[src/rtl/instruction_fetch_queue.sv]
`default_nettype none
// ============================================================================
// Module      : instruction_fetch_queue
// Description : Fetch stage that decouples PC generation from decode. It
//               issues sequential fetch requests under a credit limit, queues
//               in-order memory responses with their PCs, and hands them to
//               decode over valid/ready. Branch redirects flush the queue and
//               discard stale in-flight responses.
// Revision    : 1.0 - initial release
// ============================================================================
module instruction_fetch_queue #(
    parameter int unsigned            ADDR_WIDTH  = 64,
    parameter int unsigned            INSTR_WIDTH = 32,
    parameter int unsigned            DEPTH       = 4,
    parameter logic [ADDR_WIDTH-1:0]  RESET_PC    = '0,
    parameter int unsigned            INC         = 4
) (
    input  logic                   clock,
    input  logic                   reset,
    input  logic                   Branchreg,
    input  logic [ADDR_WIDTH-1:0]  PC_branch_in,
    output logic                   imem_req_valid,
    input  logic                   imem_req_ready,
    output logic [ADDR_WIDTH-1:0]  imem_req_addr,
    input  logic                   imem_resp_valid,
    input  logic [INSTR_WIDTH-1:0] imem_resp_data,
    output logic                   out_valid,
    input  logic                   out_ready,
    output logic [INSTR_WIDTH-1:0] instruction_out,
    output logic [ADDR_WIDTH-1:0]  PC_out,
    output logic [ADDR_WIDTH-1:0]  PC_branch_link_out
);

    localparam int unsigned           C_PTR_W = $clog2(DEPTH);
    localparam int unsigned           C_CNT_W = $clog2(DEPTH) + 1;
    localparam logic [ADDR_WIDTH-1:0] C_INC   = ADDR_WIDTH'(INC);
    localparam logic [C_CNT_W:0]      C_CREDIT_LIMIT = (C_CNT_W + 1)'(DEPTH);
    localparam logic [C_CNT_W-1:0]    C_FULL  = C_CNT_W'(DEPTH);

    // Control state
    logic [ADDR_WIDTH-1:0] r_fetch_pc;
    logic [ADDR_WIDTH-1:0] r_resp_pc;
    logic [C_CNT_W-1:0]    r_count;
    logic [C_CNT_W-1:0]    r_outstanding;
    logic [C_CNT_W-1:0]    r_drop_cnt;
    logic [C_PTR_W-1:0]    r_head;
    logic [C_PTR_W-1:0]    r_tail;

    // Queue storage (data path only, no reset needed)
    logic [INSTR_WIDTH-1:0] r_mem_instr [DEPTH];
    logic [ADDR_WIDTH-1:0]  r_mem_pc    [DEPTH];

    // Handshake / event decode
    logic [C_CNT_W:0] w_credit_used;
    logic             w_req_valid;
    logic             w_req_fire;
    logic             w_out_valid;
    logic             w_pop;
    logic             w_push;
    logic             w_drop;

    // Queue entries plus in-flight requests may never exceed DEPTH, which
    // guarantees every non-stale response has a free slot to land in.
    assign w_credit_used = {1'b0, r_count} + {1'b0, r_outstanding};
    assign w_req_valid   = !reset && !Branchreg && (w_credit_used < C_CREDIT_LIMIT);
    assign w_req_fire    = w_req_valid && imem_req_ready;
    assign w_out_valid   = !reset && !Branchreg && (r_count != '0);
    assign w_pop         = w_out_valid && out_ready;
    // A response in a redirect cycle is stale by definition and is never pushed.
    assign w_push        = imem_resp_valid && !Branchreg && (r_drop_cnt == '0);
    assign w_drop        = imem_resp_valid && !Branchreg && (r_drop_cnt != '0);

    // Control registers: PCs, occupancy, in-flight tracking and redirect flush
    always_ff @(posedge clock or posedge reset) begin
        if (reset) begin
            r_fetch_pc    <= RESET_PC;
            r_resp_pc     <= RESET_PC;
            r_count       <= '0;
            r_outstanding <= '0;
            r_drop_cnt    <= '0;
            r_head        <= '0;
            r_tail        <= '0;
        end else begin
            r_outstanding <= r_outstanding + C_CNT_W'(w_req_fire) - C_CNT_W'(imem_resp_valid);
            if (Branchreg) begin
                // Every request still in flight (minus one answering now) is stale.
                r_count    <= '0;
                r_head     <= '0;
                r_tail     <= '0;
                r_fetch_pc <= PC_branch_in;
                r_resp_pc  <= PC_branch_in;
                r_drop_cnt <= r_outstanding - C_CNT_W'(imem_resp_valid);
            end else begin
                if (w_req_fire) begin
                    r_fetch_pc <= r_fetch_pc + C_INC;
                end
                if (w_push) begin
                    r_resp_pc <= r_resp_pc + C_INC;
                    r_tail    <= r_tail + C_PTR_W'(1);
                end
                if (w_pop) begin
                    r_head <= r_head + C_PTR_W'(1);
                end
                if (w_drop) begin
                    r_drop_cnt <= r_drop_cnt - C_CNT_W'(1);
                end
                r_count <= r_count + C_CNT_W'(w_push) - C_CNT_W'(w_pop);
            end
        end
    end

    // Queue write port: store the response with the PC it was fetched from
    always_ff @(posedge clock) begin
        if (w_push) begin
            r_mem_instr[r_tail] <= imem_resp_data;
            r_mem_pc[r_tail]    <= r_resp_pc;
        end
    end

    // A push into a full queue that is not popping means the credit logic broke.
    a_no_overflow : assert property (@(posedge clock) disable iff (reset)
        !(w_push && !w_pop && (r_count == C_FULL)));

    assign imem_req_valid     = w_req_valid;
    assign imem_req_addr      = r_fetch_pc;
    assign out_valid          = w_out_valid;
    assign instruction_out    = r_mem_instr[r_head];
    assign PC_out             = r_mem_pc[r_head];
    assign PC_branch_link_out = r_mem_pc[r_head] + C_INC;

endmodule
`default_nettype wire

[config.mk]
export PLATFORM = ihp-sg13g2
export DESIGN_NAME = instruction_fetch_queue
export DESIGN_NICKNAME = d
export VERILOG_FILES = /design/src/rtl/instruction_fetch_queue.sv
export SDC_FILE = /design/constraint.sdc
export NUM_CORES = 1
export LEC_CHECK = 0
export ABC_CLOCK_PERIOD_IN_PS = 4050
export BUFFER_PORTS_ARGS = -buffer_cell sg13g2_buf_4
export CORE_ASPECT_RATIO = 0.75
export CORE_MARGIN = 24
export CORE_UTILIZATION = 33
export DETAILED_ROUTE_END_ITERATION = 8
export SLEW_MARGIN = 20
export SYNTH_ARGS = -nofsm -noshare
export SYNTH_HDL_FRONTEND = slang
export SYNTH_SLANG_ARGS = --single-unit
[constraint.sdc]
create_clock -name clock -period 4.05 [get_ports clock]
set_clock_uncertainty 0.2 [all_clocks]
set_input_delay 0.2025 -clock clock [delete_from_list [all_inputs] [get_ports clock]]
set_output_delay 0.2025 -clock clock [all_outputs]
set_load 0.01 [all_outputs]
* Yosys cells after proc, flatten, opt, wreduce, memory -nomap -nowiden
Memory sizes are Yosys's and may differ from the RTL's.
Cells that the tools add are included.
** Storage, ports and cells
- Word-level logic and storage cells :: 52
- Input bits :: 102
- Register bits :: 141
- Output and inout bits :: 226
- Memories :: 2
- RAM bits :: 384
** Operators by class
- $lt $le $gt $ge :: 1
- Reductions and logical operators :: 17
- Add/sub/neg operators :: 12
- Mux-type cells :: 13
** Memories
- r_mem_pc :: depth 4, width 64, read ports 1, clocked after memory_dff 0, write ports 1, line 51 : logic [ADDR_WIDTH-1:0] r_mem_pc [DEPTH];
- r_mem_instr :: depth 4, width 32, read ports 1, clocked after memory_dff 0, write ports 1, line 50 : logic [INSTR_WIDTH-1:0] r_mem_instr [DEPTH];
** Operator list (number)
- 64-bit 2-to-1 mux :: 4
- 64-bit by 3-bit adder with 64-bit output, second input constant :: 3
- 3-bit 2-to-1 mux :: 3
- 3-bit by 1-bit subtractor with 3-bit output :: 3
- 1-bit logical AND :: 8
- 2-bit 2-to-1 mux :: 4
- 2-bit nonzero test :: 4
- 3-bit by 1-bit adder with 3-bit output :: 2
- 3-bit nonzero test :: 2
- 2-bit by 1-bit adder with 2-bit output, second input constant :: 2
- 3-bit by 3-bit adder with 4-bit output :: 1
- 4-bit by 3-bit < comparator with 1-bit output, second input constant :: 1
- 3-bit logical NOT :: 1
- 3-bit by 1-bit subtractor with 3-bit output, second input constant :: 1
- 1-bit logical NOT :: 2
- 1-bit 2-to-1 mux :: 2

* Longest topological paths before layout
Gate-level depths: netlist (run 1).
- Depth after elaboration :: 6
- Mapped depth :: 13

* Worst setup path after synthesis (run 1)
No wires, ideal clock.
- Kind :: reg-to-output
- From :: register r_head[0]
- To :: output port PC_out[0]
- Slack :: 1904 ps
- Required time :: 3648 ps
- Stages on the path, launching flop included :: 10
- Path buffers :: 8
- Arrival :: 1743 ps
- Cell sequence :: dfrbpq_1 > buf_16 > buf_16 > buf_16 > buf_8 > buf_4 > buf_2 > buf_1 > mux4_1 > buf_1
** On the way
- Word-level cells in the longest chain between the ends :: 1
** Ends and longest elaborated chain
- start, declared :: line 46 : logic [C_PTR_W-1:0] r_head;
- start signal, assigned :: line 102 : r_head <= r_head + C_PTR_W'(1);
- memory read 4 x 64 bit
- end, declared :: line 30 : output logic [ADDR_WIDTH-1:0] PC_out,
No other way between the ends.

* Final worst setup path (run 1)
- From :: register r_head[0]
- To :: output port PC_branch_link_out[63]
** On the way
- Word-level cells in the longest chain between the ends :: 2
** Ends and longest elaborated chain
- memory read 4 x 64 bit
- 64-bit by 3-bit adder with 64-bit output :: line 129 : assign PC_branch_link_out = r_mem_pc[r_head] + C_INC;
- end, declared :: line 31 : output logic [ADDR_WIDTH-1:0] PC_branch_link_out
No other way between the ends.

==> results of run 1 <==
-- worst paths after layout --
kind	endpoint	slack [ns]
max	PC_branch_link_out[63]	0.60
min	imem_req_addr[20]	0.06
max reg2reg	r_resp_pc[51]	1.34
min reg2reg	r_mem_pc[3][47]	0.08
max in group asynchronous	imem_req_addr[44]	2.05
min in group asynchronous	r_count[0]	0.46
-- metal layers --
metal / GRT usage / wire, um / vias up
Metal1: - / - / 9590
Metal2: 0.176 / 56700 / 8650
Metal3: 0.138 / 54500 / 244
Metal4: 0 / 1510 / 7
Metal5: 0 / 24 / -
-- report_power, final --
group | internal (mW) | switching, mW | total (mW)
logic | 2.03 | 1.52 | 3.55
registers | 8.37 | 0.478 | 8.85
clock network | 3.51 | 1.69 | 5.20
-- layout make-up --
type / instances / share of cell area
Tie cell: 384 / 0.0458
Inverter: 49 / 0.00439
Sequential cell: 523 / 0.421
Multi-Input combinational cell: 1363 / 0.324
Clock buffer: 98 / 0.0731
Timing Repair Buffer: 637 / 0.131
-- cell usage after synthesis --
master / count / area [um^2]
buf_1: 222 / 1610
nor2_1: 59 / 428
dfrbpq_1: 523 / 25600
nor4_2: 6 / 131
buf_16: 3 / 136
and4_1: 18 / 261
nand3_1: 103 / 934
or4_1: 11 / 160
mux2_1: 389 / 7060
buf_2: 58 / 526
or2_1: 8 / 72.6
or3_1: 21 / 267
tiehi: 1 / 7.26
nor4_1: 19 / 207
mux4_1: 96 / 3660
a21o_1: 10 / 127
and2_1: 31 / 281
nand2b_1: 7 / 63.5
a22oi_1: 15 / 163
a21oi_1: 29 / 263
and3_1: 13 / 165
buf_8: 8 / 189
buf_4: 6 / 87.1
nor2b_1: 19 / 172
o21ai_1: 118 / 1070
a221oi_1: 3 / 43.5
nand3b_1: 11 / 140
xnor2_1: 67 / 973
inv_1: 49 / 267
nand4_1: 66 / 719
nor3_2: 2 / 32.7
nand2_1: 141 / 1020
xor2_1: 72 / 1050
nor3_1: 29 / 263
-- per-stage QoR --
step / utilization / instances
finish: 0.424 / 3054
global route: 0.424 / 3054
CTS: 0.424 / 3054
detailed placement: 0.382 / 2855
global placement: 0.382 / 2855
floorplan: - / 2616
-- logic make-up (layout without fill, tap and decap cells) --
family          Yosys count  in the layout  share of synthesized area
simple gates            564            564                      0.110
mux                     485            485                      0.222
xor+xnor                139            139                     0.0419
compound gates          175            175                     0.0346
buf+inv                 346            784                     0.0585
other cells               1            384                   0.000151
flops                   523            523                      0.532
-- placed cells by master (no fill, tap or decap), types with 66 or more instances in the layout --
cell and instances:
buf_1 190, buf_16 98, buf_4 327, dfrbpq_1 523
dlygate4sd3_1 101, mux2_1 389, mux4_1 96, nand2_1 141
nand3_1 103, nand4_1 66, o21ai_1 118, tiehi 384
xnor2_1 67, xor2_1 72
-- critical path: cells and delay by family (launching register included) --
kind | cells | cell delay, ns
xor gates and xnor gates | 1 | 0.16
muxes | 1 | 0.26
buffers and inverters | 7 | 1.47
DFF | 1 | 0.39
and+or+nand+nor | 3 | 0.41
-- state kept, by name, indices dropped and copies added, names as in the netlist --
register and cells:
r_tail 2, r_count 3, r_mem_instr 128, r_head 2, r_outstanding 3, r_resp_pc 62
imem_req_addr 64, r_drop_cnt 3, r_mem_pc 256
==> flow_summary.yaml, run 1 <==
place:
  gp_congestion: 0.525
  placedInstanceArea_um2: 54700
  pre_cts_slack_ns: 0.851
  dp_hpwl_um: 89800
  port_buffers: 327
timing:
  drv_slew: 0
  worst_slack_ns: 0.599
  slew_headroom: 0.625
  fmax_mhz: 290
  drv_fanout: 1
  hold_viol: 0
  setup_viol_count_final: 0
  fin_setup_tns_ns: 0
  rsz0062_at_grt: "false"
  period_needed_ns: 3.45
  period_share: 0.852
  hold_slack_ns: 0.0615
  tightestPinTransition_ns: 0.939
yosys:
  synth.avg_cell_area_um2: 21.6
  synth-seq-cells: 523
  synth_cells: 2233
  syn_area_um2: 48200
  seq_area_frac_synth: 0.532
  yosysWarnings: 1
  synth.distinct_cells: 34
clocking:
  ctsResizeCount: 0
  cts_made_buffers: 83
  cts_tree: "built"
  cts_sinks: 523
  cts_post_setup_buffers_inserted: 0
  clk_latency_ns: 0.34
  cts-root-buf: "buf_16"
  h-tree-depth: 4
  cts_hold_buf: 101
  clockBufferDepth: 3
  path_clk_slew_ns: 0.03
final_layout:
  drive_above_1_share: 0.148
  regArea_um2: 25600
  syn2layout_area_growth_pct: 26.3
  nFillCells: 8313
  fin_area_um2: 60800
  multi_input_area_um2: 19700
  nets: 3143
  antenna_cells: 0
global_routing:
  grt_overflow_total: 0
  grt_pass1_vias: 19800
  track_usage: 0.0778
  antenna_found_initial: 0
  grt_start_max_net_pins: 17
  grt_pass1_wl_um: 162000
outcome:
  status: "finished with violations"
  violations: "fanout limit"
route:
  first_pass_iters: 5
  drc_errors: 0
  wl_per_cell_um: 36.9
  vias: 18500
  via_per_inst: 6.05
  ant_nets: 0
  drtIter0Drc: 844
  wirelength_um: 113000
critical_path:
  ff2ff_path_depth: 8
  crit_arrival_ns: 3.05
  path_cells: "buf_8 > buf_8 > buf_2 > buf_2 > buf_1 > buf_1 > mux4_1 > and2_1 > nand3_1 > nor3_1 > xor2_1 > buf_4"
  rr_startpoint: "r_resp_pc[9]"
  cp-start-kind: "flop"
  cp-startpoint: "r_head[0]"
  cp.required_ns: 3.65
  crit_type: "reg -> out"
  cpMaxStageDelayCell: "dfrbpq_1"
  crit_fanout: 8
  endpoint_kind: "output pin"
  critical-path-max-stage-delay_ns: 0.39
pwr:
  p_leak_nw: 5610
  ir_worst_vdd_mv: 6.93
  power_density_nw_per_um2: 289
  finalPower_mw: 17.6
min_path:
  hold_path_depth: 4
  hp-class: "in -> reg"
  min_from: "Branchreg"
floorplanning:
  coreArea_um2: 143000
  fp.dieW_um: 489
  start_util: 0.336
  ios: 328
  dieArea_um2: 185000
  nWellTaps: 0
  die_h_um: 379
  rows: 86
run:
  drv_cap: 0
Note: power is estimated with default switching activity, not from simulation.
==> run 2, diff against run 1 <==
Settings changed: ABC_CLOCK_PERIOD_IN_PS 4050 to 3220.
Clock period 4.05 ns to 3.22 ns, I/O delays scaled along.
==> run 2 against run 1 <==
Against the previous run: the run still ends with fanout limit unresolved; sequential cell count unchanged; critical path depth is 1 higher; critical path type unchanged; routed wire length down 0.45%; core utilization is 0.19 points higher; die area stayed put; power is 26% higher.
==> flow_summary.yaml, run 2 (synthesis results as in run 1) <==
clocking:
  cts_sinks: 523
  cts_made_buffers: 83
  path_clk_slew_ns: 0.03
  cts-root-buf: "buf_16"
  clockBufferDepth: 3
  h-tree-depth: 4
  clk_latency_ns: 0.34
  cts_tree: "built"
route:
  drtIter0Drc: 918
  first_pass_iters: 5
  wl_per_cell_um: 36.5
  via_per_inst: 6.06
  ant_nets: 0
  vias: 18600
  drc_errors: 0
  wirelength_um: 112000
global_routing:
  grt_overflow_total: 0
  grt_pass1_vias: 20200
  track_usage: 0.0776
  grt_pass1_wl_um: 162000
  antenna_found_initial: 1
  grt_start_max_net_pins: 17
critical_path:
  crit_arrival_ns: 2.61
  rr_startpoint: "imem_req_addr[42]"
  endpoint_kind: "output pin"
  cp-start-kind: "flop"
  crit_fanout: 8
  cp.required_ns: 2.86
  crit_type: "reg -> out"
  cp-startpoint: "r_head[0]"
floorplanning:
  dieArea_um2: 185000
  start_util: 0.336
  ios: 328
  nWellTaps: 0
  fp.dieW_um: 489
  rows: 86
  die_h_um: 379
  coreArea_um2: 143000
final_layout:
  nets: 3163
  final_common_cell: "dfrbpq_1"
  antenna_cells: 0
  largest_reg_flops: 256
  largest-register: "r_mem_pc"
  drive_above_1_share: 0.154
  syn2layout_area_growth_pct: 26.8
  fin_area_um2: 61100
  layout_common_cells: "dfrbpq_1, mux2_1, tiehi"
timing:
  fin_setup_tns_ns: 0
  drv_fanout: 1
  rsz0062_at_grt: "false"
  tightestPinTransition_ns: 0.707
  setup_viol_count_final: 0
  hold_viol: 0
  fmax_mhz: 336
  period_needed_ns: 2.97
  drv_slew: 0
  period_share: 0.923
  slew_headroom: 0.718
run:
  drv_cap: 0
place:
  gp_congestion: 0.532
  port_buffers: 327
  placedInstanceArea_um2: 54900
  dp_hpwl_um: 88700
outcome:
  status: "finished with violations"
  violations: "fanout limit"
pwr:
  p_leak_nw: 5620
  power_density_nw_per_um2: 362
  ir_worst_vdd_mv: 5.35
min_path:
  hp-class: "in -> async"
-- run 2: worst max-delay path, cell delays in order (launching register included) --
cell	delay [ns]
dfrbpq_1	0.18
buf_2	0.18
buf_1	0.23
mux4_1	0.27
nand4_1	0.15
buf_4	0.12
nor4_2	0.22
nand4_1	0.16
buf_4	0.13
buf_2	0.12
buf_1	0.17
nor2_1	0.10
xor2_1	0.13
buf_4	0.11
-- run 2: layer usage --
layer	part of all wire	wire [um]	global-route usage	vias to the layer above
Metal5	0.00029	33	0	-
Metal4	0.012	1330	0.000112	4
Metal3	0.48	54300	0.137	245
Metal2	0.50	56600	0.177	8752
Metal1	-	-	-	9633
-- run 2: timing repair --
action / in CTS / in global routing
hold endpoints to repair: 261 / 0
setup buffers: 2 / 5
cloned: 0 / 0
pin swaps: 3 / 4
hold buffers: 103 / 0
setup endpoints to repair: 22 / 21
resized for setup: 1 / 7
-- run 2: final timing paths --
| path | to | slack (ns) | cells past startpoint |
|---|---|---|---|
| max | PC_branch_link_out[50] | 0.25 | 13 |
| min | imem_req_addr[27] | 0.06 | 2 |
| max reg2reg | imem_req_addr[53] | 0.62 | 7 |
| min reg2reg | r_mem_pc[2][47] | 0.08 | 2 |
| max in group asynchronous | imem_req_addr[60] | 1.97 | 5 |
| min in group clock | r_mem_pc[2][47] | 0.08 | 2 |
-- run 2: stage by stage --
stage | power (mW) | utilization | std cells | setup slack, ns | hold WS (ns)
6_report | 22.1 | 0.426 | 3074 | 0.247 | 0.0608
4_1_cts | 22.2 | 0.425 | 3069 | 0.0171 | 0.0228
3_3_place_gp | 15.6 | 0.383 | 2866 | 0.166 | 0.0730
2_1_floorplan | 13.5 | - | 2616 | 0.279 | 0.0604
5_1_grt | 22.9 | 0.426 | 3074 | 0.00417 | 0.0401
3_5_place_dp | 15.6 | 0.383 | 2866 | 0.107 | 0.0774
-- run 2: layout make-up --
class | count | area (um^2)
timing repair buffer | 657 | 8240
fill | 8211 | 82300
tie | 384 | 2790
multi-input combinational | 1363 | 19700
clock buffer | 98 | 4450
sequential | 523 | 25600
inverter | 49 | 267
-- run 2: where the power goes --
group | switching [mW] | internal [mW]
sequential | 0.586 | 10.5
combinational | 1.89 | 2.56
clock | 2.13 | 4.41
total | 4.61 | 17.5
==> run 3, diff against run 2 <==
Settings changed: PLACE_DENSITY_LB_ADDON set to 0.08.
==> run 3 against run 2 <==
Against the previous run: the run still ends with fanout limit unresolved; clock power hardly changed; via count is 0.34% higher; die area stayed put; first-iteration DRC count is 31% lower; sequential share of layout area is 0.20 points lower; count of clock-buffer cells in the layout stayed put; sequential cell count stayed put; combinational power is 2% higher; critical path type unchanged; largest power group unchanged.
==> flow_summary.yaml, run 3 (synthesis results as in run 1) <==
run:
  drv_cap: 0
timing:
  tightestPinTransition_ns: 0.607
  drv_slew: 0
  period_share: 0.921
  drv_fanout: 1
  worst_slack_ns: 0.255
  fmax_mhz: 337
  setup_viol_count_final: 0
  slew_headroom: 0.758
  period_needed_ns: 2.96
  hold_viol: 0
critical_path:
  crit_type: "reg -> out"
  cp.required_ns: 2.86
  reg2reg_to: "r_resp_pc[63]"
  rr_startpoint: "r_resp_pc[32]"
  crit_fanout: 8
  ff2ff_path_depth: 7
  cp-startpoint: "r_head[0]"
  r2r_slack_ns: 0.71
  cp-start-kind: "flop"
  crit_arrival_ns: 2.60
  endpoint_kind: "output pin"
pwr:
  power_density_nw_per_um2: 362
  finalPower_mw: 22.2
  ir_worst_vdd_mv: 5.74
  p_leak_nw: 5580
place:
  dp_hpwl_um: 95300
  port_buffers: 327
  pre_cts_slack_ns: -0.0285
  place_inst: 2866
  gp_congestion: 0.525
floorplanning:
  dieArea_um2: 185000
  nWellTaps: 0
  die_h_um: 379
  ios: 328
  coreArea_um2: 143000
  start_util: 0.336
  fp.dieW_um: 489
  rows: 86
route:
  wl_metal4_um: 865
  wl_metal3_um: 57400
  wl_metal2_um: 62100
  wirelength_um: 120000
  via_per_inst: 6.05
  wl_per_cell_um: 39.0
  drtIter0Drc: 629
  first_pass_iters: 4
  drc_errors: 0
  vias: 18700
  ant_nets: 0
global_routing:
  antenna_found_initial: 0
  grt_pass1_wl_um: 173000
  use_metal4: 0.000472
  grtUsagemetal2: 0.191
  grtUsagemetal3: 0.146
  grt_start_max_net_pins: 17
  grt_overflow_total: 0
  track_usage: 0.0834
  grt_pass1_vias: 20700
  top_usage_layer: "Metal2"
final_layout:
  final_common_cell: "dfrbpq_1"
  largest_reg_flops: 256
  nets: 3178
  drive_above_1_share: 0.156
  fin_cells: 3089
  antenna_cells: 0
  layout_common_cells: "dfrbpq_1, mux2_1, tiehi"
  largest-register: "r_mem_pc"
  syn2layout_area_growth_pct: 27.5
min_path:
  hp-class: "reg -> reg"
  min_from: "r_mem_pc[2][34]"
  hold_path_depth: 2
  min_to: "r_mem_pc[2][34]"
clocking:
  cts_made_buffers: 83
  path_clk_slew_ns: 0.02
  cts_tree: "built"
  h-tree-depth: 4
  clockBufferDepth: 3
  cts-root-buf: "buf_16"
  cts_sinks: 523
  clk_latency_ns: 0.34
outcome:
  status: "finished with violations"
  violations: "fanout limit"
-- run 3: metrics by stage --
stage / util / hold slack [ns] / cell area [um^2] / TNS [ns]
final: 0.428 / 0.0821 / 61400 / 0
after CTS: 0.427 / 0.0872 / 61200 / 0
after detailed placement: 0.384 / 0.0799 / 55000 / -0.0285
after global placement: 0.384 / 0.0753 / 55000 / 0
after floorplan: - / 0.0604 / 50900 / 0
after global routing: 0.428 / 0.102 / 61400 / -0.0133
-- run 3: worst max-delay path by stage --
stage                              to  slack [ns]  depth (start not counted)
2_1_floorplan        imem_req_addr[0]        0.28                          1
3_3_place_gp   PC_branch_link_out[63]        0.02                         12
3_5_place_dp   PC_branch_link_out[63]       -0.03                         11
4_1_cts        PC_branch_link_out[63]       0.002                         12
5_1_grt        PC_branch_link_out[63]       -0.01                         11
6_report       PC_branch_link_out[59]        0.26                         12
-- run 3: area by class of cell --
cell class / instances / area [um^2]
inverters: 49 / 267
repair buffers: 672 / 8530
clock buffers: 98 / 4450
flip-flops and latches: 523 / 25600
fillers: 8356 / 82000
multi-input cells: 1363 / 19700
tie cells: 384 / 2790
-- run 3: timing repair --
action | in CTS | in global routing
setup endpoints to repair | 15 | 9
setup buffers | 16 | 8
resized for setup | 6 | 6
endpoints found under the hold margin | 264 | 0
pin swaps | 6 | 7
gates cloned | 0 | 0
hold buffers | 101 | 0
-- run 3: where the power goes --
part	switching, mW	internal [mW]
combinational	1.92	2.60
sequential	0.613	10.5
clock	2.15	4.41
-- run 3: worst max-delay path, stage by stage (launching register included) --
cell,delay (ns)
dfrbpq_2,0.22
buf_16,0.10
buf_8,0.10
mux4_1,0.25
and4_1,0.22
and4_2,0.28
nand4_1,0.26
buf_4,0.16
buf_1,0.07
buf_1,0.11
nor4_1,0.16
xor2_1,0.19
buf_4,0.14
-- run 3: per-layer routing --
metal	up-vias	share of wire
Metal4	0	0.0072
Metal3	156	0.48
Metal1	9678	-
Metal2	8863	0.52
Metal5	-	0
